This design was run with modified .lib files in place of the original ASAP7 PDK's. Gate delays, capacitances and power were changed (see the excerpt below), so these are not the results of the original ASAP7. The PDK's .lef, .gds and wire RC files are unchanged.

==> src/rtl/dmem_arbiter.sv <==
// ---------------------------------------------------------------------------
// dmem_arbiter
//
// Shares the single-port data BRAM between the CPU load/store path and an
// auxiliary master (UART loader / copy engine). Grants are combinational and
// zero-latency; read data comes straight from the BRAM one cycle after the
// grant and is qualified by a registered rvalid per requester.
//
// The CPU wins every tie. The auxiliary master cannot starve, because a
// saturating wait counter forces it through after STARVE_LIMIT consecutive
// denied cycles. A denied CPU request is the CPU stall.
//
// Optional feature macro: DMEM_ARB_PERF_EN
//   defined   : cnt_conflict counts cycles with both requests high (wraps)
//   undefined : cnt_conflict is tied to zero and no counter is built
//
// Parameters:
//   ADDR_W       word-address width
//   STARVE_LIMIT denied aux cycles before aux is forced through (1..255)
//
// Ports:
//   clk, rst                          clock, async active-high reset
//   cpu_req/we/adr/wdata              CPU request fields
//   cpu_gnt, cpu_rvalid, cpu_rdata    CPU responses
//   aux_req/we/adr/wdata              auxiliary request fields
//   aux_gnt, aux_rvalid, aux_rdata    auxiliary responses
//   mem_adr, mem_din, mem_wea         BRAM port A controls
//   mem_dout                          BRAM read data (registered in BRAM)
//   cnt_conflict                      conflict-cycle counter
// ---------------------------------------------------------------------------
module dmem_arbiter #(
  parameter int ADDR_W       = 14,
  parameter int STARVE_LIMIT = 8
) (
  input  logic              clk,
  input  logic              rst,
  input  logic              cpu_req,
  input  logic [3:0]        cpu_we,
  input  logic [ADDR_W-1:0] cpu_adr,
  input  logic [31:0]       cpu_wdata,
  output logic              cpu_gnt,
  output logic              cpu_rvalid,
  output logic [31:0]       cpu_rdata,
  input  logic              aux_req,
  input  logic [3:0]        aux_we,
  input  logic [ADDR_W-1:0] aux_adr,
  input  logic [31:0]       aux_wdata,
  output logic              aux_gnt,
  output logic              aux_rvalid,
  output logic [31:0]       aux_rdata,
  output logic [ADDR_W-1:0] mem_adr,
  output logic [31:0]       mem_din,
  output logic [3:0]        mem_wea,
  input  logic [31:0]       mem_dout,
  output logic [31:0]       cnt_conflict
);

  localparam logic [7:0] LIMIT = 8'(STARVE_LIMIT);

  logic [7:0] starve_cnt_q, starve_cnt_d;
  logic       rd_cpu_q, rd_cpu_d;
  logic       rd_aux_q, rd_aux_d;
  logic       force_aux;

  // Grant decision and BRAM port mux. When nobody is granted the CPU fields
  // still drive the address so a stalled CPU keeps a stable BRAM address, but
  // the write enables are forced to zero.
  always_comb begin
    force_aux = aux_req && (starve_cnt_q >= LIMIT);
    aux_gnt   = aux_req && (!cpu_req || force_aux);
    cpu_gnt   = cpu_req && !aux_gnt;

    if (aux_gnt) begin
      mem_adr = aux_adr;
      mem_din = aux_wdata;
      mem_wea = aux_we;
    end else begin
      mem_adr = cpu_adr;
      mem_din = cpu_wdata;
      mem_wea = cpu_gnt ? cpu_we : 4'h0;
    end
  end

  // Next-state for the starvation counter and the read trackers. The counter
  // only grows while aux is actually waiting and saturates instead of wrapping.
  always_comb begin
    starve_cnt_d = starve_cnt_q;
    if (aux_gnt || !aux_req) begin
      starve_cnt_d = 8'd0;
    end else if (starve_cnt_q != 8'hFF) begin
      starve_cnt_d = starve_cnt_q + 8'd1;
    end

    rd_cpu_d = cpu_gnt && (cpu_we == 4'h0);
    rd_aux_d = aux_gnt && (aux_we == 4'h0);
  end

  // State registers. Async reset drops any pending rvalid immediately.
  always_ff @(posedge clk or posedge rst) begin
    if (rst) begin
      starve_cnt_q <= 8'd0;
      rd_cpu_q     <= 1'b0;
      rd_aux_q     <= 1'b0;
    end else begin
      starve_cnt_q <= starve_cnt_d;
      rd_cpu_q     <= rd_cpu_d;
      rd_aux_q     <= rd_aux_d;
    end
  end

  // Both requesters see the raw BRAM output; rvalid says whose data it is.
  assign cpu_rvalid = rd_cpu_q;
  assign aux_rvalid = rd_aux_q;
  assign cpu_rdata  = mem_dout;
  assign aux_rdata  = mem_dout;

`ifdef DMEM_ARB_PERF_EN
  logic [31:0] cnt_conflict_q, cnt_conflict_d;

  // Counts every cycle in which both masters want the port; wraps naturally.
  always_comb begin
    cnt_conflict_d = cnt_conflict_q;
    if (cpu_req && aux_req) begin
      cnt_conflict_d = cnt_conflict_q + 32'd1;
    end
  end

  always_ff @(posedge clk or posedge rst) begin
    if (rst) begin
      cnt_conflict_q <= 32'd0;
    end else begin
      cnt_conflict_q <= cnt_conflict_d;
    end
  end

  assign cnt_conflict = cnt_conflict_q;
`else
  assign cnt_conflict = 32'd0;
`endif

endmodule
==> config.mk <==
export PLATFORM = asap7
export DESIGN_NAME = dmem_arbiter
export DESIGN_NICKNAME = d
export VERILOG_FILES = /design/src/rtl/dmem_arbiter.sv
export SDC_FILE = /design/constraint.sdc
export NUM_CORES = 1
export LEC_CHECK = 0
export ABC_AREA = 1
export BC_NLDM_LIB_FILES = /design/modified/asap7sc7p5t_AO_RVT_FF_nldm_211120.lib /design/modified/asap7sc7p5t_INVBUF_RVT_FF_nldm_220122.lib /design/modified/asap7sc7p5t_OA_RVT_FF_nldm_211120.lib /design/modified/asap7sc7p5t_SIMPLE_RVT_FF_nldm_211120.lib /design/modified/asap7sc7p5t_SEQ_RVT_FF_nldm_220123.lib
export BUFFER_PORTS_ARGS = -buffer_cell BUFx2_ASAP7_75t_R
export CORE_UTILIZATION = 35
export CORNER = BC
export DETAILED_ROUTE_END_ITERATION = 8
export GPL_TIMING_DRIVEN = 0
export PLACE_DENSITY = 0.83
export SETUP_SLACK_MARGIN = 20.0
export SYNTH_ARGS = -nofsm -noshare
export SYNTH_HDL_FRONTEND = slang
export SYNTH_SLANG_ARGS = --single-unit
==> constraint.sdc <==
# times in ps, capacitances in fF
create_clock -name clk -period 220 [get_ports clk]
set_input_delay 11 -clock clk [delete_from_list [all_inputs] [get_ports clk]]
set_output_delay 11 -clock clk [all_outputs]
set_load 1 [all_outputs]
==> asap7_excerpts/config.mk <==
# From asap7/config.mk (excerpt)
# The design's config.mk overrides what is set with ?=.
export DONT_USE_CELLS          = *x1p*_ASAP7* *xp*_ASAP7*
export DONT_USE_CELLS          += SDF* ICG*
export PLACE_DENSITY ?= 0.60
export MIN_ROUTING_LAYER       ?= M2
export MIN_CLK_ROUTING_LAYER   ?= M4
export MAX_ROUTING_LAYER       ?= M7
==> asap7_excerpts/tech.lef <==
# From asap7/lef/asap7_tech_1x_201209.lef (excerpt)
LAYER M1
  TYPE ROUTING ;
  DIRECTION VERTICAL ;
  PITCH 0.036 ;
  WIDTH 0.018 ;
END M1
LAYER M2
  TYPE ROUTING ;
  DIRECTION HORIZONTAL ;
  WIDTH 0.018 ;
  PITCH 0.045 0.036 ;
END M2
LAYER M3
  TYPE ROUTING ;
  DIRECTION VERTICAL ;
  PITCH 0.036 ;
  WIDTH 0.018 ;
END M3
LAYER M4
  TYPE ROUTING ;
  DIRECTION HORIZONTAL ;
  PITCH 0.048 ;
  WIDTH 0.024 ;
END M4
LAYER M5
  TYPE ROUTING ;
  DIRECTION VERTICAL ;
  PITCH 0.048 ;
  WIDTH 0.024 ;
END M5
LAYER M6
  TYPE ROUTING ;
  DIRECTION HORIZONTAL ;
  PITCH 0.064 ;
  WIDTH 0.032 ;
END M6
LAYER M7
  TYPE ROUTING ;
  DIRECTION VERTICAL ;
  PITCH 0.064 ;
  WIDTH 0.032 ;
  TYPE ROUTING ;
  DIRECTION VERTICAL ;
END M7
# From asap7/lef/asap7sc7p5t_28_R_1x_220121a.lef (excerpt)
SITE asap7sc7p5t
  CLASS CORE ;
  SIZE 0.054 BY 0.270 ;
END asap7sc7p5t
==> asap7_excerpts/setRC.tcl <==
# From asap7/setRC.tcl (excerpt)
# kohm/um and fF/um, for estimates until the routed wires are extracted.
set_layer_rc -layer M2 -resistance 4.62311E-02 -capacitance 1.84542E-01
set_layer_rc -layer M3 -resistance 3.63251E-02 -capacitance 1.53955E-01
set_layer_rc -layer M4 -resistance 2.03083E-02 -capacitance 1.89434E-01
set_layer_rc -layer M5 -resistance 1.93005E-02 -capacitance 1.71593E-01
set_layer_rc -layer M6 -resistance 1.18619E-02 -capacitance 1.76146E-01
set_layer_rc -layer M7 -resistance 1.25311E-02 -capacitance 1.47030E-01
set_wire_rc -signal -resistance 3.23151E-02 -capacitance 1.73323E-01
set_wire_rc -clock -resistance 5.13971E-02 -capacitance 1.44549E-01
==> asap7_excerpts/modified/cells.lib <==
/* modified .lib: these are not the original PDK's values */
/* An excerpt, not the whole library; the values are the modified ones that the flow read. Cells:
   for some kinds of gate, the type with the most total area after synthesis of run 1. Some cells of
   the worst setup path after layout of run 1 are included. Some of that path's arcs have their
   delay table, with only the index points near the path's slews and loads. Further tables are
   examples, with their first few index points only. Units and nominal conditions, the same in each
   file, are given once. Other cells, attributes and tables are omitted. */
/* /design/modified/asap7sc7p5t_AO_RVT_FF_nldm_211120.lib (modified) */
library (asap7sc7p5t_AO_RVT_FF_nldm_211120) {
  delay_model : table_lookup;
  capacitive_load_unit (1,ff);
  leakage_power_unit : "1pW";
  time_unit : "1ps";
  voltage_unit : "1V";
  input_threshold_pct_fall : 50;
  input_threshold_pct_rise : 50;
  nom_voltage : 0.77;
  output_threshold_pct_fall : 50;
  output_threshold_pct_rise : 50;
  slew_lower_threshold_pct_fall : 10;
  slew_lower_threshold_pct_rise : 10;
  slew_upper_threshold_pct_fall : 90;
  slew_upper_threshold_pct_rise : 90;
  lu_table_template (delay_template_7x7_x1) {
    variable_1 : input_net_transition;
    variable_2 : total_output_net_capacitance;
  }
  power_lut_template (power_template_7x7_x1) {
    variable_1 : input_transition_time;
    variable_2 : total_output_net_capacitance;
  }
  cell (AOI21x1_ASAP7_75t_R) {
    area : 0.11664;
    leakage_power () {
      value : 88.0639;
    }
    pin (Y) {
      direction : output;
      function : "(!A1 * !B) + (!A2 * !B)";
      timing () {
        related_pin : "A2";
        timing_sense : negative_unate;
        timing_type : combinational;
        cell_fall (delay_template_7x7_x1) {
          index_1 ("20, 40, 80");
          index_2 ("0.72, 1.44, 2.88, 5.76");
          values ( \
            "7.51387, 9.14268, 12.1102, 17.5332", \
            "9.12512, 11.1759, 14.6262, 20.7683", \
            "11.0843, 13.7281, 18.1492, 25.4878" \
          );
        }
      }
      internal_power () {
        related_pin : "B";
        when : "(!A1 * !A2)";
        rise_power (power_template_7x7_x1) {
          index_1 ("5, 10");
          index_2 ("0.36, 0.72");
          values ( \
            "0.298816, 0.303215", \
            "0.293787, 0.296228" \
          );
        }
      }
    }
    pin (A1) {
      direction : input;
      capacitance : 1.84729;
      rise_capacitance : 1.82269;
      fall_capacitance : 1.84729;
    }
    pin (A2) {
      direction : input;
      capacitance : 1.62376;
      rise_capacitance : 1.62237;
      fall_capacitance : 1.62376;
    }
    pin (B) {
      direction : input;
      capacitance : 1.85001;
      rise_capacitance : 1.85001;
      fall_capacitance : 1.8463;
    }
  }
}
/* /design/modified/asap7sc7p5t_INVBUF_RVT_FF_nldm_220122.lib (modified) */
library (asap7sc7p5t_INVBUF_RVT_FF_nldm_211120) {
  lu_table_template (delay_template_7x7_x1) {
    variable_1 : input_net_transition;
    variable_2 : total_output_net_capacitance;
  }
  power_lut_template (power_template_7x7_x1) {
    variable_1 : input_transition_time;
    variable_2 : total_output_net_capacitance;
  }
  cell (BUFx12f_ASAP7_75t_R) {
    area : 0.26244;
    pin (Y) {
      direction : output;
      function : "A";
      timing () {
        related_pin : "A";
        timing_sense : positive_unate;
        timing_type : combinational;
        cell_rise (delay_template_7x7_x1) {
          index_1 ("10, 20, 40");
          index_2 ("11.52, 23.04, 46.08");
          values ( \
            "19.3861, 23.4976, 30.992", \
            "22.5984, 26.7273, 34.2383", \
            "27.0031, 31.2017, 38.7675" \
          );
        }
      }
    }
    pin (A) {
      direction : input;
      capacitance : 3.2782;
      rise_capacitance : 3.2782;
      fall_capacitance : 3.27211;
    }
  }
  cell (BUFx2_ASAP7_75t_R) {
    area : 0.0729;
    leakage_power () {
      value : 106.114;
    }
    pin (Y) {
      direction : output;
      function : "A";
      internal_power () {
        related_pin : "A";
        rise_power (power_template_7x7_x1) {
          index_1 ("5, 10, 20");
          index_2 ("1.44, 2.88");
          values ( \
            "0.148703, 0.155489", \
            "0.144252, 0.150161", \
            "0.140472, 0.144601" \
          );
        }
      }
    }
    pin (A) {
      direction : input;
      capacitance : 0.727073;
      rise_capacitance : 0.727073;
      fall_capacitance : 0.72665;
    }
  }
  cell (BUFx3_ASAP7_75t_R) {
    area : 0.08748;
    pin (Y) {
      direction : output;
      function : "A";
      timing () {
        related_pin : "A";
        timing_sense : positive_unate;
        timing_type : combinational;
        cell_rise (delay_template_7x7_x1) {
          index_1 ("10, 20");
          index_2 ("1.44, 2.88, 5.76");
          values ( \
            "16.8036, 18.9153, 22.6104", \
            "20.2566, 22.3936, 26.1048" \
          );
        }
      }
    }
    pin (A) {
      direction : input;
      capacitance : 0.873826;
      rise_capacitance : 0.873641;
      fall_capacitance : 0.873826;
    }
  }
  cell (BUFx6f_ASAP7_75t_R) {
    area : 0.1458;
    pin (Y) {
      direction : output;
      function : "A";
      timing () {
        related_pin : "A";
        timing_sense : positive_unate;
        timing_type : combinational;
        cell_fall (delay_template_7x7_x1) {
          index_1 ("10, 20, 40");
          index_2 ("2.88, 5.76");
          values ( \
            "17.1073, 19.1796", \
            "21.044, 23.1484", \
            "26.694, 28.9152" \
          );
        }
      }
    }
    pin (A) {
      direction : input;
      capacitance : 1.67978;
      rise_capacitance : 1.67978;
      fall_capacitance : 1.67532;
    }
  }
  cell (INVx1_ASAP7_75t_R) {
    area : 0.04374;
    leakage_power () {
      value : 24.7883;
    }
    pin (Y) {
      direction : output;
      function : "!A";
      timing () {
        related_pin : "A";
        timing_sense : negative_unate;
        timing_type : combinational;
        cell_rise (delay_template_7x7_x1) {
          index_1 ("5, 10");
          index_2 ("0.72, 1.44, 2.88");
          values ( \
            "3.96401, 5.47127, 8.42272", \
            "5.09206, 6.75476, 9.69291" \
          );
        }
      }
    }
    pin (A) {
      direction : input;
      capacitance : 0.738413;
      rise_capacitance : 0.738372;
      fall_capacitance : 0.738413;
    }
  }
}
/* /design/modified/asap7sc7p5t_OA_RVT_FF_nldm_211120.lib (modified) */
library (asap7sc7p5t_OA_RVT_FF_nldm_211120) {
  lu_table_template (delay_template_7x7_x1) {
    variable_1 : input_net_transition;
    variable_2 : total_output_net_capacitance;
  }
  cell (OAI21x1_ASAP7_75t_R) {
    area : 0.11664;
    leakage_power () {
      value : 114.468;
    }
    pin (Y) {
      direction : output;
      function : "(!A1 * !A2) + (!B)";
      timing () {
        related_pin : "A1";
        timing_sense : negative_unate;
        timing_type : combinational;
        cell_rise (delay_template_7x7_x1) {
          index_1 ("5, 10");
          index_2 ("0.72, 1.44");
          values ( \
            "8.61523, 10.7802", \
            "10.3164, 12.4474" \
          );
        }
      }
    }
    pin (A1) {
      direction : input;
      capacitance : 1.37552;
      rise_capacitance : 1.37552;
      fall_capacitance : 1.35966;
    }
    pin (A2) {
      direction : input;
      capacitance : 1.1976;
      rise_capacitance : 1.19615;
      fall_capacitance : 1.1976;
    }
    pin (B) {
      direction : input;
      capacitance : 1.53057;
      rise_capacitance : 1.52988;
      fall_capacitance : 1.53057;
    }
  }
}
/* /design/modified/asap7sc7p5t_SIMPLE_RVT_FF_nldm_211120.lib (modified) */
library (asap7sc7p5t_SIMPLE_RVT_FF_nldm_250407) {
  lu_table_template (delay_template_7x7) {
    variable_1 : input_net_transition;
    variable_2 : total_output_net_capacitance;
  }
  power_lut_template (power_template_7x7) {
    variable_1 : input_transition_time;
    variable_2 : total_output_net_capacitance;
  }
  cell (AND2x2_ASAP7_75t_R) {
    area : 0.08748;
    cell_leakage_power : 127.945;
    leakage_power () {
      value : 127.945;
    }
    pin (Y) {
      direction : output;
      function : "(A * B)";
      timing () {
        related_pin : "A";
        timing_sense : positive_unate;
        timing_type : combinational;
        cell_rise (delay_template_7x7) {
          index_1 ("5, 10");
          index_2 ("1.44, 2.88, 5.76");
          values ( \
            "14.953, 17.5134, 21.9301", \
            "15.9511, 18.509, 22.9199" \
          );
        }
      }
    }
    pin (A) {
      direction : input;
      capacitance : 0.735185;
      rise_capacitance : 0.735185;
      fall_capacitance : 0.720507;
    }
    pin (B) {
      direction : input;
      capacitance : 0.750114;
      rise_capacitance : 0.748981;
      fall_capacitance : 0.750114;
    }
  }
  cell (NAND2x1_ASAP7_75t_R) {
    area : 0.08748;
    cell_leakage_power : 59.1485;
    leakage_power () {
      value : 59.1485;
    }
    pin (Y) {
      direction : output;
      function : "(!A) + (!B)";
    }
    pin (A) {
      direction : input;
      capacitance : 1.4782;
      rise_capacitance : 1.4782;
      fall_capacitance : 1.43207;
    }
    pin (B) {
      direction : input;
      capacitance : 1.48035;
      rise_capacitance : 1.47815;
      fall_capacitance : 1.48035;
    }
  }
  cell (NAND2x2_ASAP7_75t_R) {
    area : 0.1458;
    pin (Y) {
      direction : output;
      function : "(!A) + (!B)";
      timing () {
        related_pin : "A";
        timing_sense : negative_unate;
        timing_type : combinational;
        cell_rise (delay_template_7x7) {
          index_1 ("10, 20");
          index_2 ("2.88, 5.76, 11.52");
          values ( \
            "12.9715, 17.4647, 26.2699", \
            "16.7066, 21.3943, 30.2271" \
          );
        }
      }
    }
    pin (A) {
      direction : input;
      capacitance : 2.87575;
      rise_capacitance : 2.87575;
      fall_capacitance : 2.78958;
    }
    pin (B) {
      direction : input;
      capacitance : 3.04381;
      rise_capacitance : 3.03859;
      fall_capacitance : 3.04381;
    }
  }
  cell (NOR2x1_ASAP7_75t_R) {
    area : 0.08748;
    cell_leakage_power : 59.176;
    leakage_power () {
      value : 59.176;
    }
    pin (Y) {
      direction : output;
      function : "(!A * !B)";
      timing () {
        related_pin : "A";
        timing_sense : negative_unate;
        timing_type : combinational;
        cell_rise (delay_template_7x7) {
          index_1 ("20, 40");
          index_2 ("1.44, 2.88");
          values ( \
            "12.5188, 16.8601", \
            "15.3025, 20.4963" \
          );
        }
      }
      internal_power () {
        related_pin : "B";
        rise_power (power_template_7x7) {
          index_1 ("5, 10, 20");
          index_2 ("0.72, 1.44");
          values ( \
            "0.361322, 0.369672", \
            "0.352038, 0.358963", \
            "0.350397, 0.353911" \
          );
        }
      }
    }
    pin (A) {
      direction : input;
      capacitance : 1.22017;
      rise_capacitance : 1.17908;
      fall_capacitance : 1.22017;
    }
    pin (B) {
      direction : input;
      capacitance : 1.23669;
      rise_capacitance : 1.23669;
      fall_capacitance : 1.2345;
    }
  }
  cell (TIEHIx1_ASAP7_75t_R) {
    area : 0.04374;
    cell_leakage_power : 1.07241;
    leakage_power () {
      value : 1.07241;
    }
    pin (H) {
      direction : output;
      function : "1";
    }
  }
  cell (XOR2x2_ASAP7_75t_R) {
    area : 0.16038;
    cell_leakage_power : 192.418;
    leakage_power () {
      value : 192.418;
    }
    pin (Y) {
      direction : output;
      function : "(A * !B) + (!A * B)";
      timing () {
        related_pin : "A";
        timing_sense : non_unate;
        timing_type : combinational;
        cell_rise (delay_template_7x7) {
          index_1 ("5, 10");
          index_2 ("1.44, 2.88, 5.76");
          values ( \
            "20.6544, 22.966, 26.901", \
            "21.9664, 24.2817, 28.2159" \
          );
        }
      }
    }
    pin (A) {
      direction : input;
      capacitance : 1.15516;
      rise_capacitance : 1.06571;
      fall_capacitance : 1.15516;
    }
    pin (B) {
      direction : input;
      capacitance : 1.25482;
      rise_capacitance : 1.25482;
      fall_capacitance : 1.24723;
    }
  }
}
/* /design/modified/asap7sc7p5t_SEQ_RVT_FF_nldm_220123.lib (modified) */
library (asap7sc7p5t_SEQ_RVT_FF_nldm_220123) {
  lu_table_template (delay_template_7x7) {
    variable_1 : input_net_transition;
    variable_2 : total_output_net_capacitance;
  }
  cell (DFFASRHQNx1_ASAP7_75t_R) {
    area : 0.37908;
    leakage_power () {
      value : 247.872;
    }
    pin (QN) {
      direction : output;
      function : "IQN";
      timing () {
        related_pin : "CLK";
        timing_sense : non_unate;
        timing_type : rising_edge;
        cell_fall (delay_template_7x7) {
          index_1 ("10, 20");
          index_2 ("1.44, 2.88");
          values ( \
            "44.0768, 50.7092", \
            "47.0126, 53.6541" \
          );
        }
      }
    }
    pin (CLK) {
      direction : input;
      capacitance : 0.744665;
      rise_capacitance : 0.744665;
      fall_capacitance : 0.744378;
    }
    pin (D) {
      direction : input;
      capacitance : 0.922675;
      rise_capacitance : 0.922675;
      fall_capacitance : 0.918356;
    }
    pin (RESETN) {
      direction : input;
      capacitance : 1.18831;
      rise_capacitance : 1.18831;
      fall_capacitance : 1.18445;
    }
    pin (SETN) {
      direction : input;
      capacitance : 1.7234;
      rise_capacitance : 1.71992;
      fall_capacitance : 1.7234;
    }
    ff (IQN,IQNN) {
      clear : "!SETN";
      clocked_on : "CLK";
      next_state : "!D";
      preset : "!RESETN";
    }
  }
}
# results with the modified .lib
Cells and area after synthesis of run 1, for the excerpt's cell types
{"cell_type": "NOR2x1", "count": 100, "total_area_um2": 8.748}
{"cell_type": "BUFx2", "count": 103, "total_area_um2": 7.509}
{"cell_type": "AOI21x1", "count": 46, "total_area_um2": 5.365}
{"cell_type": "DFFASRHQNx1", "count": 6, "total_area_um2": 2.274}
{"cell_type": "BUFx6f", "count": 8, "total_area_um2": 1.166}
{"cell_type": "INVx1", "count": 11, "total_area_um2": 0.481}
{"cell_type": "OAI21x1", "count": 4, "total_area_um2": 0.467}
{"cell_type": "NAND2x1", "count": 5, "total_area_um2": 0.437}
{"cell_type": "XOR2x2", "count": 2, "total_area_um2": 0.321}
{"cell_type": "AND2x2", "count": 3, "total_area_um2": 0.262}
{"cell_type": "BUFx12f", "count": 1, "total_area_um2": 0.262}
{"cell_type": "NAND2x2", "count": 1, "total_area_um2": 0.146}
{"cell_type": "TIEHIx1", "count": 1, "total_area_um2": 0.044}
{"cell_type": "types not in the excerpt (7)", "count": 13, "total_area_um2": 1.735}
{"cell_type": "total", "count": 304, "total_area_um2": 29.218}

Worst setup path after layout of run 1, arc by arc
Loads are pin plus wire capacitance. Wire resistance can move a delay away from a plain table lookup.
{"block": "layout_path_start", "path_kind": "register to output", "launch_clk_at_ps": 36.4}
{"cell_type": "DFFASRHQNx1", "arc": "CLK -> QN", "edge_in_out": "rise -> fall", "input_wire_delay_ps": 0.0, "in_slew_ps": 13.6, "load_fF": 2.07, "cell_delay_ps": 47.9}
{"cell_type": "BUFx6f", "arc": "A -> Y", "edge_in_out": "fall -> fall", "input_wire_delay_ps": 0.3, "in_slew_ps": 24.3, "load_fF": 5.11, "cell_delay_ps": 23.6}
{"cell_type": "NAND2x2", "arc": "A -> Y", "edge_in_out": "fall -> rise", "input_wire_delay_ps": 0.7, "in_slew_ps": 11.2, "load_fF": 6.05, "cell_delay_ps": 18.2}
{"cell_type": "BUFx12f", "arc": "A -> Y", "edge_in_out": "rise -> rise", "input_wire_delay_ps": 0.5, "in_slew_ps": 28.5, "load_fF": 23.57, "cell_delay_ps": 27.6}
{"cell_type": "BUFx12f", "arc": "A -> Y", "edge_in_out": "rise -> rise", "input_wire_delay_ps": 2.0, "in_slew_ps": 24.7, "load_fF": 17.72, "cell_delay_ps": 25.0}
{"cell_type": "AOI21x1", "arc": "A2 -> Y", "edge_in_out": "rise -> fall", "input_wire_delay_ps": 2.7, "in_slew_ps": 21.0, "load_fF": 1.68, "cell_delay_ps": 9.7}
{"cell_type": "NOR2x1", "arc": "A -> Y", "edge_in_out": "fall -> rise", "input_wire_delay_ps": 0.2, "in_slew_ps": 23.2, "load_fF": 1.76, "cell_delay_ps": 13.8}
{"cell_type": "BUFx3", "arc": "A -> Y", "edge_in_out": "rise -> rise", "input_wire_delay_ps": 0.3, "in_slew_ps": 16.5, "load_fF": 1.16, "cell_delay_ps": 18.6}
{"block": "layout_capture", "arrival_ps": 227.7, "t_required_ps": 209.0, "setup_slack_ps": -18.7}

# results with the modified .lib
==> results_dict.tcl, run 1 <==
set metrics [dict create \
    fmax_mhz 4190 \
    wl_um 1100 \
    route.m4.wl_um 215 \
    ys_ff_latch 6 \
    final_antenna_net_count 0 \
    antenna-diode-count 0 \
    ys_types 20 \
    dpl_cell_area_um2 48.7 \
    violations "setup timing" \
    area_delta_synth_final_pct 85.2 \
    num_rows 33 \
    nets 717 \
    max_cap_violations 0 \
    synth_area_um2 29.2 \
    vias 3444 \
    initial_core_util 0.361 \
    post-place-cells 625 \
    cts_tree "built" \
    synth-seq-area-share 0.0778 \
    viasPerCell 5.34 \
    min_delay_path_depth 4 \
    worstMarginPinSlew_ps 84.9 \
    fp.dieArea_um2 124 \
    core_um2 80.8 \
    drc 0 \
    multi_input_area_um2 18.6 \
    p_per_area_mw_per_mm2 5920 \
    layout_common_cells "BUFx2, NOR2x1, AOI21x1" \
    preCtsSetupSlack_ps 11.5 \
    layout_min_cycle_time_ps 239 \
    status "complete, but fails checks" \
    crit_required_ps 209 \
    numPortBuffers 219 \
    fillers 427 \
    ir_worst_vdd_mv 1.61 \
    grt.overflow.total 0 \
    r2r-start "starve_cnt_q[3]" \
    post_drt_wl_per_cell_um 1.70 \
    regArea_um2 2.27 \
    critPathCaptureType "primary output" \
    tns_ps -541 \
    dr.pass1.iters 2 \
    rsz0062_at_grt "true" \
    r2r_end "aux_rvalid" \
    highest_layer "M5" \
    layout-drive-gt1-share 0.672 \
    cp-start-kind "flop" \
    min_path_type "in2reg" \
    cts.sinks 6 \
    final-hold-violation-count 0 \
    clkLatencyLatePin_ps 37 \
    grt_pass1_vias 3610 \
    syn_area_per_cell_um2 0.0961 \
    hpwl_um 967 \
    grt_pass1_wl_um 1660 \
    min_to "cpu_rvalid" \
    crit_type "reg2out" \
    wl_m3_um 467 \
    reg2reg_setup_slack_ps 32 \
    finalInstanceArea_um2 54.1 \
    slew_viol_final 0 \
    synth_cells 304 \
    hold_start "cpu_we[3]" \
    clk_pin_slew_ps 14 \
    fin_util 0.670 \
    die_w_um 11.1 \
    critPathMaxFanout 10 \
    r2r.worst_path.cells 5 \
    fin_skew_ps 1.87 \
    fin_crit_sh 1.08 \
    crit_start "starve_cnt_q[3]" \
    grt_max_degree 11 \
    crit_arrival_ps 228 \
    setup_viol 50 \
    drt_iter0_drc 21 \
    clock_path_buffers 2 \
    ctsHtreeMaxLevel 1 \
    finalNonFillerCells 645 \
    gp_congestion 0.597 \
    p_leak_nw 39.9 \
    yosysWarnings 1 \
    numCtsBuffers 3 \
    slew-limit-headroom 0.735 \
    setup_ws_ps -18.7 \
    wl_m2_um 287 \
    die_y_um 11.1 \
    cts_root_buf "BUFx2" \
    grt_use_total 0.104 \
    pin_count 286 \
    final_common_cell "BUFx2" \
]
==> worst max path at each step <==
| stage | slack, ps | endpoint |
|---|---|---|
| floorplan | 40 | aux_rvalid |
| global placement | 12 | mem_din[14] |
| detailed placement | 12 | mem_din[14] |
| CTS | -16 | mem_din[8] |
| global route | -28 | mem_din[14] |
| finish | -19 | mem_din[14] |
==> layer usage <==
layer  up-vias  track usage
M7           -            0
M6           0            0
M5           0       0.0631
M4         143       0.0872
M3         367        0.198
M2        1573        0.166
M1        1361            -
==> power by group <==
group	switching, W	leakage, nW	internal [W]
registers	0.000000845	0.792	0.0000206
clock network	0.0000183	0.159	0.0000119
logic	0.000153	39.0	0.000115
total	0.000173	39.9	0.000147
==> cell families (layout without fill, tap and decap cells) <==
family / Yosys count / in the layout / share of synthesized area
and+or+nand+nor: 113 / 113 / 0.341
AOI/OAI and AO/OA: 55 / 55 / 0.235
other: 2 / 38 / 0.00299
buffers and inverters: 126 / 365 / 0.332
DFF: 6 / 6 / 0.0778
xor gates and xnor gates: 2 / 2 / 0.0110
==> cell type report <==
type | instances | share of cell area
clock buffer | 3 | 0.00404
timing repair buffer | 236 | 0.346
buffer | 114 | 0.188
tie | 38 | 0.0307
tap | 66 | 0.0356
inverter | 12 | 0.0105
multi-input combinational | 170 | 0.343
sequential | 6 | 0.0420
==> through the flow <==
stage | hold WS [ps] | power (W)
2_1_floorplan | 7.33 | 0.000158
3_3_place_gp | 21.7 | 0.000255
3_5_place_dp | 21.6 | 0.000257
4_1_cts | 4.07 | 0.000316
5_1_grt | 4.72 | 0.000335
6_report | 4.44 | 0.000320
==> worst max-delay path: stages, from the launching register on <==
cell	delay, ps
DFFASRHQNx1	48
BUFx6f	24
NAND2x2	18
BUFx12f	28
BUFx12f	25
AOI21x1	10
NOR2x1	14
BUFx3	19
==> synth_stat cells <==
cell type / count / area [um2]
TIEHIx1: 1 / 0.0437
AO21x1: 1 / 0.0875
BUFx4f: 2 / 0.233
INVx1: 11 / 0.481
DFFASRHQNx1: 6 / 2.27
AOI21x1: 46 / 5.37
AND3x1: 2 / 0.175
BUFx2: 103 / 7.51
NAND2x1: 5 / 0.437
AND4x1: 2 / 0.204
NOR2x1: 100 / 8.75
OAI21x1: 4 / 0.467
INVx2: 1 / 0.0583
BUFx12f: 1 / 0.262
XOR2x2: 2 / 0.321
TIELOx1: 1 / 0.0437
AO211x2: 4 / 0.933
NAND2x2: 1 / 0.146
AND2x2: 3 / 0.262
BUFx6f: 8 / 1.17
==> timing repair <==
item,in CTS,in global routing
endpoints found under the setup margin,51,52
hold endpoints to repair,7,0
cloned,4,0
hold buffers,6,0
pin swaps,0,1
setup buffers,4,3
resized for setup,79,13
==> registers in the layout, summed over array words and instances, names as in the netlist <==
register	flops
cpu_rvalid	1
starve_cnt_q	4
aux_rvalid	1
Note: power is estimated with default switching activity, not from simulation.
==> run 2: changes to the inputs <==
--- a/config.mk
+++ b/config.mk
@@ -10,2 +10,3 @@
 export BUFFER_PORTS_ARGS = -buffer_cell BUFx2_ASAP7_75t_R
+export CORE_MARGIN = 0.75
 export CORE_UTILIZATION = 35
==> constraint.sdc (replaced) <==
# times in ps, capacitances in fF
create_clock -name clk -period 220 [get_ports clk]
set_input_delay 44 -clock clk [delete_from_list [all_inputs] [get_ports clk]]
set_output_delay 44 -clock clk [all_outputs]
set_load 1 [all_outputs]
# results with the modified .lib
==> run 2 against run 1 <==
  * The flow still finishes with violations (setup timing)
  * Sequential cell count stayed put
  * Core utilization is 0.93 points lower
  * Clock skew hardly changed
  * Fmax is 11% lower
  * Combinational power is 2% lower
  * Total power is 1.5% lower
  * Final area is 0.81% lower
  * Clock-buffer cell count stayed put
  * Worst hold slack better by 8.6 ps
  * Largest cell class unchanged
  * Largest power group unchanged
==> results_dict.tcl, run 2 (synthesized netlist as in run 1, its figures left out) <==
set metrics [dict create \
    status "complete, but fails checks" \
    violations "setup timing" \
    ctsHtreeMaxLevel 1 \
    grt_use_total 0.100 \
    clockPowerShare 0.097 \
    slew_viol_final 0 \
    cts_tree "built" \
    tns_ps -2149 \
    critPathMaxFanout 8 \
    cts.sinks 6 \
    viasPerCell 5.30 \
    crit_required_ps 176 \
    antenna-diode-count 0 \
    cts_root_buf "BUFx2" \
    critPathCaptureType "primary output" \
    area_delta_synth_final_pct 83.7 \
    num_rows 33 \
    min_path_type "in2async" \
    core_um2 81.3 \
    grt_max_degree 11 \
    internal-power_w 0.000146 \
    finalNonFillerCells 643 \
    final-hold-violation-count 0 \
    p_sw_w 0.000170 \
    post_drt_wl_per_cell_um 1.52 \
    clk_pin_slew_ps 14 \
    clock_path_buffers 2 \
    r2r.worst_path.cells 6 \
    wl_um 978 \
    layout_min_cycle_time_ps 267 \
    setup_viol 52 \
    cp-start-kind "flop" \
    final_common_cell "BUFx2" \
    largest_register "starve_cnt_q" \
    initial_core_util 0.359 \
    grt.overflow.total 0 \
    layout_common_cells "BUFx2, NOR2x1, AOI21x1" \
    fin_skew_ps 1.86 \
    hpwl_um 869 \
    gp_congestion 0.600 \
    multi_input_area_um2 18.6 \
    layout-drive-gt1-share 0.671 \
    pin_count 286 \
    drc 0 \
    fp.dieArea_um2 113 \
    regArea_um2 2.27 \
    fin_util 0.660 \
    slew-limit-headroom 0.730 \
    grt_pass1_wl_um 1490 \
    die_w_um 10.6 \
    setup_ws_ps -47.5 \
    crit_type "reg2out" \
    drt_iter0_drc 31 \
    cts_hold_buf 0 \
    fin_crit_sh 1.22 \
    largest_register_ffs 4 \
    numCtsBuffers 3 \
    sw_frac_of_total 0.538 \
    fmax_mhz 3740 \
    grt_pass1_vias 3479 \
    p_leak_nw 39.4 \
    max_cap_violations 0 \
    preCtsSetupSlack_ps -16.8 \
    p_seq_frac 0.068 \
    vias 3411 \
    ir_worst_vdd_mv 1.25 \
    final_antenna_net_count 0 \
    whs_ps 13.1 \
    clkLatencyLatePin_ps 37 \
    die_y_um 10.6 \
    dr.pass1.iters 3 \
    post-place-cells 625 \
    rsz0062_at_grt "true" \
    worstMarginPinSlew_ps 86.3 \
    numPortBuffers 219 \
    nets 715 \
    p_per_area_mw_per_mm2 5870 \
    combPwrFrac 0.835 \
    crit_arrival_ps 223 \
    fillers 486 \
]
[run 2: cell count changes in the layout (fill, tap and decap cells not counted)]
cell and delta:
NOR2x1 -1, INVx1 +1, BUFx6f +5, BUFx2 -8, BUFx3 +5, INVx3 -1, BUFx12f -4, NOR2x2 +1
[run 2: layout make-up]
cell class	count	area share
Multi-Input combinational cell	170	0.347
Timing Repair Buffer	234	0.341
Buffer	114	0.189
Sequential cell	6	0.0424
Tap cell	66	0.0359
Tie cell	38	0.0310
Inverter	12	0.0100
Clock buffer	3	0.00407
[run 2: repair_timing]
item / in CTS / in global routing
resized for setup: 52 / 33
setup buffers: 8 / 2
cloned: 3 / 2
endpoints found under the setup margin: 52 / 52
pin swaps: 6 / 5
[run 2: through the flow]
step	power [W]	area (um2)
floorplan	0.000161	31.4
global placement	0.000258	49.3
detailed placement	0.000260	49.3
CTS	0.000307	52.1
global route	0.000332	53.7
finish	0.000315	53.7
[run 2: power groups by stage]
stage / sequential, W / combinational [W] / clock (W)
floorplan: 0.0000218 / 0.000139 / 0
global placement: 0.0000219 / 0.000236 / 0
detailed placement: 0.0000219 / 0.000238 / 0
CTS: 0.0000214 / 0.000255 / 0.0000306
global route: 0.0000215 / 0.000277 / 0.0000339
finish: 0.0000214 / 0.000263 / 0.0000305
[run 2: final timing paths]
check / startpoint / end / slack [ps]
max: starve_cnt_q[3] / mem_din[21] / -47
min: rst / cpu_rvalid / 13
max reg2reg: starve_cnt_q[3] / starve_cnt_q[3] / 39
min reg2reg: starve_cnt_q[2] / starve_cnt_q[3] / 48
max in group asynchronous: rst / starve_cnt_q[1] / 196
min in group clk: aux_we[3] / aux_rvalid / 30
[run 2: metal layers]
metal | track usage | wire, um
M7 | 0 | 0
M2 | 0.174 | 261
M3 | 0.197 | 424
M6 | 0 | 0
M4 | 0.0603 | 172
M5 | 0.0627 | 120
[run 2: worst max-delay path: stages (launching register included)]
cell         delay (ps)
DFFASRHQNx1          47
BUFx6f               24
AO21x2               23
BUFx12f              24
BUFx6f               24
NOR2x1               11
NOR2x1                9
BUFx2                19
==> run 3: changes to the inputs <==
- GPL_ROUTABILITY_DRIVEN: not set -> 0
- clock period: 220 -> 282 ps (I/O delays scaled with it)
# results with the modified .lib
==> run 3 against run 2 <==
  * The flow now finishes without violations
  * Combinational power down 24%
  * Critical path depth unchanged
  * Final area down 2.1%
  * Sequential power down 22%
  * Global-route usage up 0.39 points
  * Critical endpoint is now mem_din[18]
  * Largest power group unchanged
  * Highest routed layer unchanged
==> results_dict.tcl, run 3 (synthesized netlist as in run 1, its figures left out) <==
set metrics [dict create \
    status "finished, final reports clean" \
    cts.sinks 6 \
    grt_pass1_wl_um 1540 \
    min_path_type "in2async" \
    vias 3356 \
    ir_worst_vdd_mv 1.14 \
    largest_register_ffs 4 \
    final_antenna_net_count 0 \
    antenna-diode-count 0 \
    nets 713 \
    core_um2 81.3 \
    slew_viol_final 0 \
    crit_path_frequent_cell "BUFx6f" \
    clock_path_buffers 2 \
    r2r_end "starve_cnt_q[3]" \
    die_y_um 10.6 \
    fp.dieArea_um2 113 \
    slowest_delay_ps 49 \
    layout_common_cells "BUFx2, NOR2x1, AOI21x1" \
    wl_um 1000 \
    crit_arrival_ps 225 \
    p_leak_nw 37.7 \
    final-hold-violation-count 0 \
    area_delta_synth_final_pct 79.9 \
    layout-drive-gt1-share 0.656 \
    die_w_um 10.6 \
    fmax_mhz 3550 \
    hpwl_um 876 \
    finalNonFillerCells 641 \
    reg2reg_setup_slack_ps 95 \
    post_drt_wl_per_cell_um 1.57 \
    largest_register "starve_cnt_q" \
    post-place-cells 625 \
    dpl_cell_area_um2 48.7 \
    pin_count 286 \
    cts_root_buf "BUFx2" \
    clk_pin_slew_ps 14 \
    max_cap_violations 0 \
    drc 0 \
    numCtsBuffers 3 \
    num_rows 33 \
    numPortBuffers 219 \
    rsz0062_at_grt "true" \
    p_per_area_mw_per_mm2 4580 \
    slew-limit-headroom 0.730 \
    crit_required_ps 226 \
    setup_viol 0 \
    critPathMaxFanout 5 \
    clkLatencyLatePin_ps 37 \
    r2r-start "starve_cnt_q[3]" \
    cts_tree "built" \
    crit_chain "BUFx6f -> AO21x2 -> BUFx6f -> BUFx6f -> NOR2x1 -> NOR2x1 -> BUFx3" \
    crit_type "reg2out" \
    initial_core_util 0.359 \
    final_common_cell "BUFx2" \
    fin_crit_sh 0.998 \
    grt_max_degree 11 \
    dr.pass1.iters 2 \
    r2r.worst_path.cells 6 \
    ctsHtreeMaxLevel 1 \
    grt_pass1_vias 3513 \
    grt.overflow.total 0 \
    finalInstanceArea_um2 52.6 \
    drt_iter0_drc 20 \
    cp-start-kind "flop" \
    cp_slowest_cell "DFFASRHQNx1" \
    fillers 459 \
    layout_min_cycle_time_ps 282 \
    grt_use_total 0.104 \
    viasPerCell 5.24 \
    critPathCaptureType "primary output" \
    fin_skew_ps 1.89 \
    worstMarginPinSlew_ps 86.5 \
]
## run 3: metal layers
metal  GRT usage  wire (um)  up-vias
M7             0          0        -
M2         0.181        285     1519
M4        0.0722        186      141
M1             -          -     1353
M5        0.0571        113        0
M3         0.203        419      343
M6             0          0        0
## run 3: repair_timing
| item | CTS | global route |
|---|---|---|
| setup buffers | 8 | 2 |
| pin swaps | 0 | 1 |
| setup endpoints to repair | 47 | 52 |
| hold buffers | 0 | 0 |
| cloned | 3 | 0 |
| resized for setup | 50 | 11 |
## run 3: where the power goes
part,total [W],switching [W],internal [W]
clock network,0.0000234,0.0000141,0.00000931
logic,0.000200,0.000115,0.0000853
registers,0.0000167,0.000000640,0.0000160
total,0.000241,0.000130,0.000111
## run 3: final cells by class
class                      count  area, um2  share of cell area
buffer                       114       9.90               0.188
tie                           38       1.66              0.0316
multi-input combinational    170       18.2               0.345
tap                           66       1.92              0.0366
clock buffer                   3      0.219             0.00416
sequential                     6       2.27              0.0433
inverter                      12      0.539              0.0103
timing repair buffer         232       17.9               0.340
## run 3: worst max-delay path by stage
stage / from / end / cells after the start / slack (ps)
floorplan: aux_req / mem_din[10] / 7 / 53
global placement: aux_req / mem_din[19] / 8 / 21
detailed placement: aux_req / mem_din[19] / 8 / 22
CTS: starve_cnt_q[3] / mem_adr[13] / 7 / 4
global route: starve_cnt_q[3] / mem_din[24] / 7 / -7
finish: starve_cnt_q[3] / mem_din[18] / 7 / 0.5
## run 3: worst max-delay path, delay by kind of cell (launching register included)
family	cells	cell delay (ps)
and+or+nand+nor	2	21
DFF	1	49
buffers and inverters	4	91
AOI/OAI and AO/OA	1	22
## run 3: stage by stage
step	TNS (ps)	utilization	hold WS (ps)	power, W	setup WS [ps]
after floorplan	0	-	46.6	0.000123	52.8
after detailed placement	0	0.599	48.7	0.000200	21.9
after CTS	0	0.640	25.6	0.000239	4.00
after global placement	0	0.599	48.0	0.000198	21.4
final	0	0.646	26.4	0.000241	0.466
after global routing	-146	0.646	24.8	0.000253	-6.71
